## src/rtl/screen_dump_tx.sv

```systemverilog
// screen_dump_tx
//   Dumps the 4x32 character buffer out of the dual-port text RAM over the UART TX line.
//   Each cell is read, sanitised to printable 7-bit ASCII and sent as one 8N1 frame.
//   CR LF is appended after every row.
//
// Ports
//   clk      system clock
//   reset    asynchronous, active-low reset
//   start    single-cycle dump request (ignored while busy)
//   rd_row   RAM read row address
//   rd_col   RAM read column address
//   rd_data  RAM read data, valid one clk after the address
//   tx       UART serial out, idle high
//   busy     dump in progress
//   done     one-cycle pulse after the final LF stop bit
module screen_dump_tx #(
  parameter int CLK_FREQ  = 100_000_000,
  parameter int BAUD      = 9600,
  parameter int ROWS      = 4,
  parameter int COLS      = 32,
  parameter int ROW_W     = 2,
  parameter int COL_W     = 5,
  parameter int COL_START = 24
) (
  input  logic             clk,
  input  logic             reset,
  input  logic             start,
  output logic [ROW_W-1:0] rd_row,
  output logic [COL_W-1:0] rd_col,
  input  logic [7:0]       rd_data,
  output logic             tx,
  output logic             busy,
  output logic             done
);

  localparam int DIV    = CLK_FREQ / BAUD;
  localparam int BAUD_W = (DIV > 1) ? $clog2(DIV) : 1;

  localparam logic [BAUD_W-1:0] BAUD_LAST = BAUD_W'(DIV - 1);
  localparam logic [ROW_W-1:0]  ROW_LAST  = ROW_W'(ROWS - 1);
  localparam logic [COL_W-1:0]  COL_LAST  = COL_W'(COLS - 1);
  localparam logic [COL_W-1:0]  COL_FIRST = COL_W'(COL_START);
  localparam logic [3:0]        BIT_STOP  = 4'd9;

  localparam logic [2:0] S_IDLE  = 3'd0;
  localparam logic [2:0] S_FETCH = 3'd1;
  localparam logic [2:0] S_LATCH = 3'd2;
  localparam logic [2:0] S_SEND  = 3'd3;
  localparam logic [2:0] S_CR    = 3'd4;
  localparam logic [2:0] S_LF    = 3'd5;
  localparam logic [2:0] S_DONE  = 3'd6;

  logic [2:0]        state;
  logic [ROW_W-1:0]  row_q;
  logic [COL_W-1:0]  col_i;     // scan index i; the sent column is COL_START + i
  logic [BAUD_W-1:0] baud_cnt;
  logic [3:0]        bit_idx;   // 0 = start bit, 1..8 = data, 9 = stop bit
  logic [7:0]        shift;     // d0 always sits in shift[0] while data bits go out

  logic [7:0] raw;
  logic       is_ctrl;
  logic [7:0] latch_byte;
  logic       in_frame;

  // The row/col registers only change on entry to FETCH, so the address is
  // presented throughout FETCH and otherwise holds its last value.
  assign rd_row = row_q;
  assign rd_col = COL_FIRST + col_i;   // wraps mod 2^COL_W

  assign in_frame = (state == S_SEND) || (state == S_CR) || (state == S_LF);
  assign busy     = (state != S_IDLE) && (state != S_DONE);
  assign done     = (state == S_DONE);

  // Bit 7 is never transmitted; control codes and DEL become '.'.
  assign raw        = rd_data & 8'h7F;
  assign is_ctrl    = (raw < 8'h20) || (raw == 8'h7F);
  assign latch_byte = is_ctrl ? 8'h2E : raw;

  // tx is decoded from state so an asynchronous reset forces it high at once.
  // NOTE: every always_comb output gets a default first so no latch is inferred.
  always_comb begin
    tx = 1'b1;
    if (in_frame) begin
      if (bit_idx == 4'd0)          tx = 1'b0;
      else if (bit_idx == BIT_STOP) tx = 1'b1;
      else                          tx = shift[0];
    end
  end

  // NOTE: sequential state uses non-blocking assignments so every register
  // samples the pre-edge values regardless of statement order.
  always_ff @(posedge clk or negedge reset) begin
    if (!reset) begin
      state    <= S_IDLE;
      row_q    <= '0;
      col_i    <= '0;
      baud_cnt <= '0;
      bit_idx  <= '0;
      shift    <= '0;
    end else begin
      case (state)
        S_IDLE: begin
          if (start) begin
            row_q <= '0;
            col_i <= '0;
            state <= S_FETCH;
          end
        end

        S_FETCH: state <= S_LATCH;

        S_LATCH: begin
          shift    <= latch_byte;
          baud_cnt <= '0;
          bit_idx  <= '0;
          state    <= S_SEND;
        end

        S_SEND, S_CR, S_LF: begin
          if (baud_cnt != BAUD_LAST) begin
            baud_cnt <= baud_cnt + 1'b1;
          end else begin
            baud_cnt <= '0;
            if (bit_idx != BIT_STOP) begin
              bit_idx <= bit_idx + 1'b1;
              if (bit_idx != 4'd0) shift <= shift >> 1;
            end else begin
              // Frame complete. CR and LF follow back-to-back with no gap;
              // the FETCH/LATCH pair provides the only inter-frame idle time.
              bit_idx <= '0;
              case (state)
                S_SEND: begin
                  if (col_i == COL_LAST) begin
                    shift <= 8'h0D;
                    state <= S_CR;
                  end else begin
                    col_i <= col_i + 1'b1;
                    state <= S_FETCH;
                  end
                end
                S_CR: begin
                  shift <= 8'h0A;
                  state <= S_LF;
                end
                default: begin
                  if (row_q == ROW_LAST) begin
                    state <= S_DONE;
                  end else begin
                    row_q <= row_q + 1'b1;
                    col_i <= '0;
                    state <= S_FETCH;
                  end
                end
              endcase
            end
          end
        end

        S_DONE:  state <= S_IDLE;
        default: state <= S_IDLE;
      endcase
    end
  end

endmodule

```

## config.mk

```make
export PLATFORM = asap7
export DESIGN_NAME = screen_dump_tx
export DESIGN_NICKNAME = d
export VERILOG_FILES = /design/src/rtl/screen_dump_tx.sv
export SDC_FILE = /design/constraint.sdc
export NUM_CORES = 1
export LEC_CHECK = 0
export ABC_AREA = 1
export BUFFER_PORTS_ARGS = -buffer_cell BUFx2_ASAP7_75t_R
export CAP_MARGIN = 20
export CELL_PAD_IN_SITES_DETAIL_PLACEMENT = 2
export CELL_PAD_IN_SITES_GLOBAL_PLACEMENT = 2
export CORE_ASPECT_RATIO = 1.25
export CORE_UTILIZATION = 25
export CORNER = WC
export CTS_BUF_LIST = BUFx8_ASAP7_75t_R BUFx16f_ASAP7_75t_R
export DETAILED_ROUTE_END_ITERATION = 16
export PLACE_DENSITY = 0.53
export SYNTH_ARGS = -nofsm -noshare
export SYNTH_HDL_FRONTEND = slang
export SYNTH_SLANG_ARGS = --single-unit
export TNS_END_PERCENT = 30
```

## constraint.sdc

```tcl
# times in ps, capacitances in fF
create_clock -name clk -period 559 [get_ports clk]
set_input_delay 111.8 -clock clk [delete_from_list [all_inputs] [get_ports clk]]
set_output_delay 111.8 -clock clk [all_outputs]
set_load 1 [all_outputs]
```

## asap7_excerpts/config.mk

```make
# Excerpt of asap7/config.mk
# The design's config.mk overrides what is set with ?=.
export DONT_USE_CELLS          = *x1p*_ASAP7* *xp*_ASAP7*
export DONT_USE_CELLS          += SDF* ICG*
export IO_PLACER_H             ?= M4
export IO_PLACER_V             ?= M5
export MIN_ROUTING_LAYER       ?= M2
export MIN_CLK_ROUTING_LAYER   ?= M4
export MAX_ROUTING_LAYER       ?= M7
```

## asap7_excerpts/tech.lef

```lef
# Excerpt of asap7/lef/asap7_tech_1x_201209.lef
LAYER M2
  TYPE ROUTING ;
  DIRECTION HORIZONTAL ;
  WIDTH 0.018 ;
  PITCH 0.045 0.036 ;
END M2
LAYER M3
  TYPE ROUTING ;
  DIRECTION VERTICAL ;
  PITCH 0.036 ;
  WIDTH 0.018 ;
END M3
LAYER M4
  TYPE ROUTING ;
  DIRECTION HORIZONTAL ;
  PITCH 0.048 ;
  WIDTH 0.024 ;
END M4
LAYER M5
  TYPE ROUTING ;
  DIRECTION VERTICAL ;
  PITCH 0.048 ;
  WIDTH 0.024 ;
END M5
LAYER M6
  TYPE ROUTING ;
  DIRECTION HORIZONTAL ;
  PITCH 0.064 ;
  WIDTH 0.032 ;
END M6
LAYER M7
  TYPE ROUTING ;
  DIRECTION VERTICAL ;
  PITCH 0.064 ;
  WIDTH 0.032 ;
  TYPE ROUTING ;
  DIRECTION VERTICAL ;
END M7
# Excerpt of asap7/lef/asap7sc7p5t_28_R_1x_220121a.lef
SITE asap7sc7p5t
  CLASS CORE ;
  SIZE 0.054 BY 0.270 ;
END asap7sc7p5t
```

## asap7_excerpts/setRC.tcl

```tcl
# Excerpt of asap7/setRC.tcl
# Resistance in kohm and capacitance in fF, per um of wire. Final timing uses extracted values instead.
set_layer_rc -layer M2 -resistance 4.62311E-02 -capacitance 1.84542E-01
set_layer_rc -layer M3 -resistance 3.63251E-02 -capacitance 1.53955E-01
set_layer_rc -layer M4 -resistance 2.03083E-02 -capacitance 1.89434E-01
set_layer_rc -layer M5 -resistance 1.93005E-02 -capacitance 1.71593E-01
set_layer_rc -layer M6 -resistance 1.18619E-02 -capacitance 1.76146E-01
set_layer_rc -layer M7 -resistance 1.25311E-02 -capacitance 1.47030E-01
set_wire_rc -signal -resistance 3.23151E-02 -capacitance 1.73323E-01
set_wire_rc -clock -resistance 5.13971E-02 -capacitance 1.44549E-01
```

## asap7_excerpts/cells.lib

```liberty
/* An excerpt, not the whole library; the values are those that the flow read. Cells: for some kinds
   of gate, the type with the most total area after synthesis (run 1). It also covers part of the
   worst setup path after synthesis (run 1). Some of that path's arcs have their delay table, with
   only the index points near the path's slews and loads. Of an arc's conditions, only those that
   set its delay on the path are kept. Further tables are examples, with their first few index
   points only. Units and nominal conditions, the same in each file, are given once. Everything else
   is left out. */
/* asap7/lib/NLDM/asap7sc7p5t_AO_RVT_SS_nldm_211120.lib.gz */
library (asap7sc7p5t_AO_RVT_SS_nldm_211120) {
  delay_model : table_lookup;
  capacitive_load_unit (1,ff);
  leakage_power_unit : "1pW";
  time_unit : "1ps";
  voltage_unit : "1V";
  nom_temperature : 100;
  nom_voltage : 0.63;
  operating_conditions (PVT_0P63V_100C) {
    process : 1;
    temperature : 100;
    voltage : 0.63;
  }
  lu_table_template (delay_template_7x7_x1) {
    variable_1 : input_net_transition;
    variable_2 : total_output_net_capacitance;
  }
  cell (AOI21x1_ASAP7_75t_R) {
    area : 0.11664;
    pin (Y) {
      direction : output;
      function : "(!A1 * !B) + (!A2 * !B)";
      max_capacitance : 23.04;
      timing () {
        related_pin : "B";
        timing_sense : negative_unate;
        timing_type : combinational;
        when : "(A1 * !A2)";
        cell_rise (delay_template_7x7_x1) {
          index_1 ("10, 20, 40");
          index_2 ("0.36, 0.72, 1.44");
          values ( \
            "14.0341, 16.4854, 21.2389", \
            "17.0664, 19.4792, 24.1901", \
            "21.4104, 24.5949, 30.3571" \
          );
        }
      }
    }
    pin (A1) {
      direction : input;
      capacitance : 1.02945;
    }
    pin (A2) {
      direction : input;
      capacitance : 0.885352;
    }
    pin (B) {
      direction : input;
      capacitance : 1.06635;
    }
  }
}
/* asap7/lib/NLDM/asap7sc7p5t_INVBUF_RVT_SS_nldm_220122.lib.gz */
library (asap7sc7p5t_INVBUF_RVT_SS_nldm_211120) {
  lu_table_template (delay_template_7x7_x1) {
    variable_1 : input_net_transition;
    variable_2 : total_output_net_capacitance;
  }
  cell (BUFx4f_ASAP7_75t_R) {
    area : 0.11664;
    pin (Y) {
      direction : output;
      function : "A";
      max_capacitance : 184.32;
      timing () {
        related_pin : "A";
        timing_sense : positive_unate;
        timing_type : combinational;
        cell_rise (delay_template_7x7_x1) {
          index_1 ("20, 40, 80");
          index_2 ("5.76, 11.52, 23.04");
          values ( \
            "34.0013, 43.5841, 62.3185", \
            "40.6857, 50.2583, 69.0199", \
            "50.3963, 60.1132, 78.9645" \
          );
        }
      }
    }
    pin (A) {
      direction : input;
      capacitance : 0.948612;
    }
  }
}
/* asap7/lib/NLDM/asap7sc7p5t_OA_RVT_SS_nldm_211120.lib.gz */
library (asap7sc7p5t_OA_RVT_SS_nldm_211120) {
  lu_table_template (delay_template_7x7_x1) {
    variable_1 : input_net_transition;
    variable_2 : total_output_net_capacitance;
  }
  power_lut_template (power_template_7x7_x1) {
    variable_1 : input_transition_time;
    variable_2 : total_output_net_capacitance;
  }
  cell (OAI21x1_ASAP7_75t_R) {
    area : 0.11664;
    leakage_power () {
      value : 1909.21;
    }
    pin (Y) {
      direction : output;
      function : "(!A1 * !A2) + (!B)";
      max_capacitance : 46.08;
      timing () {
        related_pin : "B";
        timing_sense : negative_unate;
        timing_type : combinational;
        when : "(!A1 * A2)";
        cell_fall (delay_template_7x7_x1) {
          index_1 ("20, 40, 80");
          index_2 ("2.88, 5.76");
          values ( \
            "26.0018, 38.6751", \
            "32.918, 45.6785", \
            "43.7124, 59.3138" \
          );
        }
      }
      internal_power () {
        related_pin : "B";
        when : "(!A1 * A2)";
        rise_power (power_template_7x7_x1) {
          index_1 ("5, 10");
          index_2 ("0.72, 1.44");
          values ( \
            "0.260313, 0.26357", \
            "0.255686, 0.258936" \
          );
        }
      }
    }
    pin (A1) {
      direction : input;
      capacitance : 1.02824;
    }
    pin (A2) {
      direction : input;
      capacitance : 0.874367;
    }
    pin (B) {
      direction : input;
      capacitance : 1.16756;
    }
  }
}
/* asap7/lib/NLDM/asap7sc7p5t_SEQ_RVT_SS_nldm_220123.lib */
library (asap7sc7p5t_SEQ_RVT_SS_nldm_220123) {
  lu_table_template (delay_template_7x7) {
    variable_1 : input_net_transition;
    variable_2 : total_output_net_capacitance;
  }
  power_lut_template (passive_power_template_7x1) {
    variable_1 : input_transition_time;
  }
  cell (DFFASRHQNx1_ASAP7_75t_R) {
    area : 0.37908;
    leakage_power () {
      value : 4004.39;
    }
    pin (QN) {
      direction : output;
      function : "IQN";
      max_capacitance : 46.08;
      timing () {
        related_pin : "CLK";
        timing_sense : non_unate;
        timing_type : rising_edge;
        cell_rise (delay_template_7x7) {
          index_1 ("5, 10");
          index_2 ("2.88, 5.76");
          values ( \
            "97.0244, 119.339", \
            "98.8772, 121.191" \
          );
        }
      }
    }
    pin (CLK) {
      direction : input;
      capacitance : 0.433982;
      internal_power () {
        when : "(!D * !RESETN * !SETN * !QN)";
        rise_power (passive_power_template_7x1) {
          index_1 ("5, 10");
          values ( \
            "0.212268, 0.210696" \
          );
        }
      }
    }
    pin (D) {
      direction : input;
      capacitance : 0.527811;
    }
    pin (RESETN) {
      direction : input;
      capacitance : 0.704025;
    }
    pin (SETN) {
      direction : input;
      capacitance : 1.02641;
    }
    ff (IQN,IQNN) {
      clear : "!SETN";
      clocked_on : "CLK";
      next_state : "!D";
      preset : "!RESETN";
    }
  }
}
/* asap7/lib/NLDM/asap7sc7p5t_SIMPLE_RVT_SS_nldm_211120.lib.gz */
library (asap7sc7p5t_SIMPLE_RVT_SS_nldm_211120) {
  lu_table_template (delay_template_7x7_x1) {
    variable_1 : input_net_transition;
    variable_2 : total_output_net_capacitance;
  }
  cell (NAND2x1_ASAP7_75t_R) {
    area : 0.08748;
    leakage_power () {
      value : 1019.9;
    }
    pin (Y) {
      direction : output;
      function : "(!A) + (!B)";
      max_capacitance : 46.08;
    }
    pin (A) {
      direction : input;
      capacitance : 0.924899;
    }
    pin (B) {
      direction : input;
      capacitance : 0.924444;
    }
  }
  cell (NAND2x2_ASAP7_75t_R) {
    area : 0.1458;
    pin (Y) {
      direction : output;
      function : "(!A) + (!B)";
      max_capacitance : 92.16;
      timing () {
        related_pin : "B";
        timing_sense : negative_unate;
        timing_type : combinational;
        cell_rise (delay_template_7x7_x1) {
          index_1 ("40, 80");
          index_2 ("1.44, 2.88, 5.76");
          values ( \
            "23.2688, 29.5775, 39.4848", \
            "31.0298, 39.5017, 52.8463" \
          );
        }
      }
    }
    pin (A) {
      direction : input;
      capacitance : 1.79122;
    }
    pin (B) {
      direction : input;
      capacitance : 1.91095;
    }
  }
  cell (NOR2x1_ASAP7_75t_R) {
    area : 0.08748;
    leakage_power () {
      value : 1352.53;
    }
    pin (Y) {
      direction : output;
      function : "(!A * !B)";
      max_capacitance : 46.08;
      timing () {
        related_pin : "B";
        timing_sense : negative_unate;
        timing_type : combinational;
        cell_rise (delay_template_7x7_x1) {
          index_1 ("40, 80");
          index_2 ("2.88, 5.76");
          values ( \
            "36.9603, 55.316", \
            "47.462, 68.3238" \
          );
        }
      }
    }
    pin (A) {
      direction : input;
      capacitance : 0.940205;
    }
    pin (B) {
      direction : input;
      capacitance : 0.955654;
    }
  }
}
```

# == The excerpt's cells in the synthesized netlist (run 1) ==
# synth_cells_by_type
lib_cell,count,total_area_um2
DFFASRHQNx1,35,13.268
OAI21x1,45,5.249
NAND2x1,41,3.587
NOR2x1,40,3.499
AOI21x1,8,0.933
NAND2x2,2,0.292
BUFx4f,1,0.117
other types (22),141,12.072
total,313,39.016

# == Worst setup path after synthesis (run 1), arc by arc ==
# OpenSTA, ideal clock, no wires.
# synth_path_start
kind,reg2reg
launch_clock_arrival_ps,0.0
# synth_arcs
lib_cell,arc,edges,in_slew_ps,fanout,load_cap_fF,cell_delay_ps
DFFASRHQNx1,CLK -> QN,rise -> rise,0.0,5,4.87,110.6
INVx2,A -> Y,rise -> fall,88.9,6,4.87,41.2
NAND3x1,A -> Y,fall -> rise,44.3,2,1.75,34.7
OAI21x1,B -> Y,rise -> fall,57.7,7,5.52,50.5
NOR2x1,B -> Y,fall -> rise,64.9,9,4.65,55.8
INVx2,A -> Y,rise -> fall,80.3,6,6.38,45.2
NAND2x2,B -> Y,fall -> rise,49.2,4,3.97,35.9
BUFx4f,A -> Y,rise -> rise,56.5,10,9.45,50.9
OAI21x1,A2 -> Y,rise -> fall,40.1,1,1.06,20.7
AOI21x1,B -> Y,fall -> rise,30.3,1,0.53,20.6
# synth_capture
arrival_time_ps,466.1
required_ps,521.4
path_slack_ps,55.2

==> impl_metrics.toml, run 1 <==
[floorplanning]
start_util = 0.255
core_sq_um = 153
boundaryPins = 21
die_h_um = 16.0
fp.dieArea_sq_um = 210
die_x_um = 13.2
num_rows = 51

[setup_path]
crit_chain = "NAND3x1, OAI21x1, BUFx2, NAND3x2, OA21x2, BUFx2"
worstSetupStartpointType = "register"
cp.required_ps = 447
path_class = "reg -> out"
r2r-start = "state[1]"
worstReg2RegEnd = "col_i[2]"
r2r_slack_ps = 71
worst_ep_arrival_time_ps = 423
path_max_fanout = 6
critPathMostFrequentCell = "BUFx2"
max_stage_delay_ps = 120
slowest_stage = "DFFASRHQNx1"
end_kind = "output pin"
rr_worst_depth = 10

[layout]
stdcell_count = 483
final_cell_mix = "INVx1 (51), OAI21x1 (45), NAND2x1 (41)"
layout-drive-gt1-share = 0.210
regArea_sq_um = 13.3
final_nets = 391
fillerInstances = 909
synthToLayoutAreaGrowth_pct = 19.2
multi_input_area_sq_um = 22.2
num_antenna_cells = 0
final_common_cell = "INVx1"

[sta]
fin_skew_ps = 3.51
max_freq_mhz = 1870
finalMaxSlewViolations = 0
rsz0062_at_grt = "false"
hold_ws_ps = 86.4
post-route-period-util = 0.956
worstMarginPinSlew_ps = 222
slew_headroom = 0.307
period_needed_ps = 535
finalSetupViolations = 0
tns_ps = 0
hold_viol_final = 0

[clock_network]
cts_tree = "built"
htreeDepth = 2
cts_hold_buf = 0
clkSinkCount = 35
clock_latency_ps = 68
clk_pin_slew_ps = 23
cts_buffers = 5
clock_path_buffers = 2
clock-root-buffer = "BUFx8"

[route]
highest_layer = "M5"
routed_wl_um = 863
drt_iter0_drc = 41
vias = 2666
via_per_inst = 5.52
m3_length_um = 472
wire_per_inst_um = 1.79
wl_m2_um = 351
wl_m4_um = 25
dr.pass1.iters = 3
drc = 0
detail-route-antenna-nets = 0

[power_and_ir_drop]
ir_drop_mv = 2.50
power_density_nw_per_um2 = 6580
power_mw = 0.306
power.leakage_nw = 441

[logic_synthesis]
syn_inst = 313
synthAdderAreaFrac = 0
synth_compound_area_frac = 0.241
synth_comb_area_leader = "simple AND/OR/NAND/NOR gates"
synthXorXnorAreaFrac = 0.0164
synth_area_sq_um = 39.0
syn_area_per_cell_sq_um = 0.125
yosys_warnings = 1
synth-seq-area-share = 0.340
synth-simple-area-share = 0.309
synthDistinctLibCells = 29
ys_seq_elements = 35

[place]
gp_congestion = 0.504
io_buffers = 19
dp.cells = 472
detailed_place_hpwl_um = 676

[grt]
grt_pass1_vias = 2789
track_usage = 0.0529
grt_max_degree = 30
grt_pass1_wl_um = 1410
overflow = 0

[min_path]
hp-class = "in -> async"

[job]
maxCapViolations = 0

[run_status]
status = "finished, final reports clean"
-- sequential cells by signal, summed over array words and instances, names as in the netlist --
| signal | count |
|---|---|
| bit_idx | 4 |
| baud_cnt | 14 |
| shift | 7 |
| col_i | 5 |
| state | 3 |
| rd_row | 2 |
-- where the power goes --
part	switching (mW)	internal [mW]
Clock	0.0214	0.0247
Combinational	0.120	0.0671
Sequential	0.0104	0.0620
Total	0.152	0.154
-- worst max-delay path, delay by kind of cell, from the launching register on --
kind,cells,cell delay (ps)
compound gates,2,64
flops,1,120
simple gates,2,91
buf+inv,2,78
-- cells by family after synthesis --
kind of cell	count (synthesis)
buffers and inverters	68
AND/OR/NAND/NOR	124
other	1
AO/OA/AOI/OAI	81
XOR/XNOR	4
flip-flops	35
-- Yosys cell counts --
master	instances	area, sq um
INVx3	1	0.0729
NAND2x2	2	0.292
AOI21x1	8	0.933
INVx2	3	0.175
OA22x2	1	0.146
OAI22x1	2	0.292
XNOR2x2	2	0.321
XOR2x2	2	0.321
OA21x2	7	0.714
BUFx2	12	0.875
NAND2x1	41	3.59
AOI211x1	1	0.175
AND2x2	13	1.14
NAND3x1	15	2.41
NOR2x1	40	3.50
OA211x2	1	0.117
DFFASRHQNx1	35	13.3
AND3x1	8	0.700
TIEHIx1	1	0.0437
OAI21x1	45	5.25
BUFx4f	1	0.117
BUFx6f	1	0.146
AO32x1	4	0.467
INVx4	1	0.0875
AO22x1	3	0.394
AO21x1	7	0.612
AOI22x1	2	0.292
INVx1	49	2.14
OR3x1	5	0.437
-- what timing repair did --
item	CTS	global route
cloned	0	0
pin swaps	0	1
setup buffers	2	1
endpoints found under the setup margin	1	1
resized for setup	0	1
-- how the worst max path moves through the flow --
stage | slack [ps] | endpoint | from | cells past startpoint
finish | 24 | tx | state[1] | 6
global route | 4 | tx | state[2] | 7
CTS | 6 | tx | state[2] | 7
detailed placement | 53 | tx | state[1] | 6
global placement | 54 | shift[3] | state[1] | 9
floorplan | 55 | bit_idx[2] | state[0] | 9
-- stage by stage --
| stage | utilization | cell area, sq um | setup slack, ps |
|---|---|---|---|
| 5_1_grt | 0.304 | 46.5 | 3.83 |
| 4_1_cts | 0.302 | 46.3 | 5.66 |
| 2_1_floorplan | - | 40.5 | 55.2 |
| 3_3_place_gp | 0.295 | 45.1 | 53.8 |
| 6_report | 0.304 | 46.5 | 24.4 |
| 3_5_place_dp | 0.295 | 45.1 | 52.7 |
-- final cells by class --
cell class                      count  share of cell area
Clock buffer                        5              0.0188
Clock inverter                      3             0.00314
Inverter                           54              0.0533
Multi-Input combinational cell    209               0.478
Sequential cell                    35               0.285
Tap cell                          102              0.0640
Tie cell                           35              0.0329
Timing Repair Buffer               40              0.0646
-- routing by layer --
| metal | GRT usage | vias to the layer above |
|---|---|---|
| M7 | 0 | - |
| M6 | 0 | 0 |
| M5 | 0.0127 | 0 |
| M4 | 0.0121 | 10 |
| M3 | 0.119 | 46 |
| M2 | 0.111 | 1516 |
| M1 | - | 1094 |
No activity file was read; power rests on OpenSTA's default activity.
==> inputs of run 2 (changes only) <==
--- a/config.mk
+++ b/config.mk
@@ -16,6 +16,7 @@
 export CTS_BUF_LIST = BUFx8_ASAP7_75t_R BUFx16f_ASAP7_75t_R
 export DETAILED_ROUTE_END_ITERATION = 16
 export PLACE_DENSITY = 0.53
+export REMOVE_ABC_BUFFERS = 1
 export SYNTH_ARGS = -nofsm -noshare
 export SYNTH_HDL_FRONTEND = slang
 export SYNTH_SLANG_ARGS = --single-unit
==> impl_metrics.toml, run 2 (synthesized netlist as in run 1, its figures left out) <==
[layout]
multi_input_area_sq_um = 22.1
layout-drive-gt1-share = 0.211
top_register = "baud_cnt"
regArea_sq_um = 13.3
stdcell_count = 482
reg.largest.list = "baud_cnt x14, shift x7, col_i x5"
final_nets = 390
final_common_cell = "INVx1"
final_cell_mix = "INVx1 (49), OAI21x1 (45), NAND2x1 (41)"
fillerInstances = 883
num_antenna_cells = 0
synthToLayoutAreaGrowth_pct = 19.2
largest_reg_flops = 14

[job]
maxCapViolations = 0

[floorplanning]
die_x_um = 13.2
die_h_um = 16.0
fp.dieArea_sq_um = 210
num_rows = 51
start_util = 0.255
core_sq_um = 153
boundaryPins = 21

[sta]
setup_ws_ps = 13.0
fin_skew_ps = 2.77
tns_ps = 0
post-route-period-util = 0.977
period_needed_ps = 546
finalSetupViolations = 0
hold_viol_final = 0
rsz0062_at_grt = "true"
finalMaxSlewViolations = 0
worstMarginPinSlew_ps = 206
max_freq_mhz = 1830
slew_headroom = 0.357

[setup_path]
crit_chain = "BUFx2, NAND3x1, OAI21x1, BUFx3, NAND3x1, OA21x2, BUFx2"
path_max_fanout = 5
critPathBufInv = 3
path_class = "reg -> out"
rr_worst_depth = 11
r2r-start = "state[1]"
max_stage_delay_ps = 103
slowest_stage = "DFFASRHQNx1"
worstSetupStartpointType = "register"
crit_family = "buffers and inverters"
worstReg2RegEnd = "col_i[3]"
r2r_slack_ps = 27
end_kind = "output pin"
worst_ep_arrival_time_ps = 434
cp.required_ps = 447

[clock_network]
cts_tree = "built"
clock-root-buffer = "BUFx8"
clock_latency_ps = 68
cts_buffers = 5
htreeDepth = 2
cts_hold_buf = 0
clock_path_buffers = 2
clkSinkCount = 35
clk_pin_slew_ps = 22

[grt]
grt_pass1_wl_um = 1390
overflow = 0
track_usage = 0.0512
grt_pass1_vias = 2800
grt_max_degree = 30

[power_and_ir_drop]
p_comb_frac = 0.596
clockPowerShare = 0.174
power_density_nw_per_um2 = 6700
switching_share = 0.484
ir_drop_mv = 2.08
power.leakage_nw = 445
p_int_mw = 0.161
seqPwrFrac = 0.230
switching_power_mw = 0.151
power_mw = 0.312

[route]
dr.pass1.iters = 3
routed_wl_um = 834
wl_m2_um = 336
drt_iter0_drc = 38
wire_per_inst_um = 1.73
drc = 0
vias = 2692
via_per_inst = 5.59
detail-route-antenna-nets = 0
m3_length_um = 454
wl_m4_um = 24

[place]
detailed_place_hpwl_um = 663
gp_congestion = 0.505
dp.cells = 470
place_ws_ps = 8.91
io_buffers = 19

[run_status]
status = "finished, final reports clean"

[min_path]
hp-class = "in -> async"
## run 2: worst max-delay path by stage
stage	cells after the start	from	end
global placement	8	state[2]	bit_idx[1]
global route	7	state[2]	tx
detailed placement	8	state[2]	bit_idx[1]
floorplan	8	state[2]	col_i[0]
CTS	7	state[2]	tx
finish	7	state[1]	tx
## run 2: cell type report
class                           instances  area share
Timing Repair Buffer                   39      0.0624
Sequential cell                        35       0.285
Inverter                               54      0.0536
Multi-Input combinational cell        209       0.475
Tie cell                               35      0.0329
Clock inverter                          1    0.000940
Clock buffer                            7      0.0263
Tap cell                              102      0.0639
## run 2: stage by stage
stage / instance area (sq um) / util / hold WS (ps)
2_1_floorplan: 39.4 / - / 83.6
3_3_place_gp: 44.9 / 0.293 / 96.6
3_5_place_dp: 44.9 / 0.293 / 96.1
4_1_cts: 46.5 / 0.304 / 87.8
5_1_grt: 46.5 / 0.304 / 90.5
6_report: 46.5 / 0.304 / 85.2
## run 2: layer usage
layer	vias to the layer above	track usage	share of wire
M6	0	0	0
M7	-	0	0
M3	48	0.115	0.54
M4	17	0.0130	0.029
M1	1093	-	-
M2	1534	0.105	0.40
M5	0	0.0127	0.023
## run 2: power by group through the flow
stage	Sequential [mW]	Clock (mW)	Combinational, mW
2_1_floorplan	0.0745	0	0.142
6_report	0.0718	0.0541	0.186
4_1_cts	0.0721	0.0557	0.190
3_5_place_dp	0.0730	0	0.186
5_1_grt	0.0730	0.0576	0.199
3_3_place_gp	0.0726	0	0.185
## run 2: repair_timing
item,in CTS,in global routing
pin swaps,1,0
setup buffers,4,0
setup endpoints to repair,1,6
endpoints found under the hold margin,0,0
gates cloned,0,0
resized for setup,0,1
## run 2: worst register-to-register path, delay by kind of cell (launching register included)
kind	cells	stage delay, ps
buffers and inverters	5	196
AND/OR/NAND/NOR	3	107
flip-flops	1	103
AO/OA/AOI/OAI	3	94
==> inputs of run 3 (changes only) <==
--- a/config.mk
+++ b/config.mk
@@ -8,14 +8,13 @@
 export ABC_AREA = 1
 export BUFFER_PORTS_ARGS = -buffer_cell BUFx2_ASAP7_75t_R
 export CAP_MARGIN = 20
-export CELL_PAD_IN_SITES_DETAIL_PLACEMENT = 2
-export CELL_PAD_IN_SITES_GLOBAL_PLACEMENT = 2
 export CORE_ASPECT_RATIO = 1.25
+export CORE_MARGIN = 1.5
 export CORE_UTILIZATION = 25
 export CORNER = WC
 export CTS_BUF_LIST = BUFx8_ASAP7_75t_R BUFx16f_ASAP7_75t_R
 export DETAILED_ROUTE_END_ITERATION = 16
-export PLACE_DENSITY = 0.53
+export PLACE_DENSITY = 0.39
 export REMOVE_ABC_BUFFERS = 1
 export SYNTH_ARGS = -nofsm -noshare
 export SYNTH_HDL_FRONTEND = slang
==> impl_metrics.toml, run 3 (synthesized netlist as in run 1, its figures left out) <==
[route]
wl_m2_um = 321
dr.pass1.iters = 3
vias = 2651
drc = 0
via_per_inst = 5.52
routed_wl_um = 781
m3_length_um = 408
wire_per_inst_um = 1.63
detail-route-antenna-nets = 0
wl_m4_um = 31
drt_iter0_drc = 63

[sta]
hold_viol_final = 0
max_freq_mhz = 1860
finalMaxSlewViolations = 0
setup_ws_ps = 20.7
period_needed_ps = 538
finalSetupViolations = 0
tns_ps = 0
hold_ws_ps = 80.4
post-route-period-util = 0.963
fin_skew_ps = 2.62
slew_headroom = 0.382
worstMarginPinSlew_ps = 198
rsz0062_at_grt = "false"

[place]
gp_congestion = 0.513
place_ws_ps = 28.6
io_buffers = 19
detailed_place_hpwl_um = 604

[floorplanning]
start_util = 0.255
fp.dieArea_sq_um = 240
die_x_um = 14.2
die_h_um = 17.0
core_sq_um = 153
num_rows = 51
boundaryPins = 21

[grt]
grt_pass1_wl_um = 1290
overflow = 0
grt_max_degree = 28
track_usage = 0.0428
grt_pass1_vias = 2594

[clock_network]
clkSinkCount = 35
clock_path_buffers = 2
clock_latency_ps = 68
htreeDepth = 2
clock-root-buffer = "BUFx8"
clk_pin_slew_ps = 22
cts_buffers = 5
cts_tree = "built"

[power_and_ir_drop]
clockPowerShare = 0.150
p_comb_frac = 0.613
seqPwrFrac = 0.237
p_int_mw = 0.154
switching_share = 0.493
power_density_nw_per_um2 = 6570
power_mw = 0.304
switching_power_mw = 0.150
power.leakage_nw = 440
ir_drop_mv = 2.03

[layout]
layout-drive-gt1-share = 0.201
fillerInstances = 773
synthToLayoutAreaGrowth_pct = 18.5
final_nets = 388
reg.largest.list = "baud_cnt x14, shift x7, col_i x5"
final_common_cell = "INVx1"
largest_reg_flops = 14
final_cell_mix = "INVx1 (51), OAI21x1 (45), NAND2x1 (41)"
top_register = "baud_cnt"
num_antenna_cells = 0

[job]
maxCapViolations = 0

[setup_path]
end_kind = "output pin"
worstSetupStartpointType = "register"
path_class = "reg -> out"
crit_chain = "INVx2, AOI21x1, OAI21x1, BUFx6f, NAND2x1, OA21x2, BUFx2"
max_stage_delay_ps = 109
cp.required_ps = 447
path_max_fanout = 6
worst_ep_arrival_time_ps = 427
slowest_stage = "DFFASRHQNx1"

[run_status]
status = "finished, final reports clean"

[min_path]
hp-class = "in -> async"
[run 3: what timing repair did]
action | in CTS | in global routing
hold buffers | 0 | 0
endpoints found under the setup margin | 1 | 1
gates cloned | 0 | 0
gates resized for setup | 0 | 1
pin swaps | 1 | 0
setup buffers | 2 | 0
[run 3: through the flow]
stage                     cells  area, sq um   util
after floorplan             333         39.4      -
after global placement      470         45.1  0.294
after detailed placement    470         45.1  0.294
after CTS                   480         46.2  0.302
after global routing        480         46.2  0.302
final                       480         46.2  0.302
[run 3: final cells by class]
type	instances	area, sq um	area share
clock buffer	5	0.875	0.0189
timing repair buffer	37	2.89	0.0624
sequential	35	13.3	0.287
clock inverter	3	0.146	0.00315
multi-input combinational	209	22.1	0.478
tie	35	1.53	0.0331
inverter	54	2.48	0.0536
tap	102	2.97	0.0643
[run 3: final timing paths]
path / start / depth (start not counted) / slack (ps) / end
min in group clk: baud_cnt[9] / 1 / 96 / baud_cnt[9]
hold reg to reg: baud_cnt[9] / 1 / 96 / baud_cnt[9]
setup reg to reg: state[0] / 9 / 40 / bit_idx[1]
max in group asynchronous: reset / 2 / 357 / baud_cnt[7]
setup / recovery: state[0] / 7 / 21 / tx
hold / removal: reset / 1 / 80 / baud_cnt[4]
[run 3: per-layer routing]
metal	up-vias	part of all wire	global-route usage
M5	0	0.026	0.0128
M7	-	0	0
M2	1496	0.41	0.0927
M6	0	0	0
M4	18	0.040	0.0130
M3	48	0.52	0.0889
M1	1089	-	-
[run 3: worst max-delay path: cells and delay by family, from the launching register on]
kind,cells,cell delay (ps)
compound gates,3,114
flops,1,109
buf+inv,3,115
simple gates,1,17
[run 3: power by group through the flow]
stage          Clock [mW]  Combinational (mW)  Sequential, mW
2_1_floorplan           0               0.142          0.0745
3_3_place_gp            0               0.187          0.0729
3_5_place_dp            0               0.188          0.0729
4_1_cts            0.0471               0.190          0.0721
5_1_grt            0.0495               0.199          0.0730
6_report           0.0457               0.186          0.0720
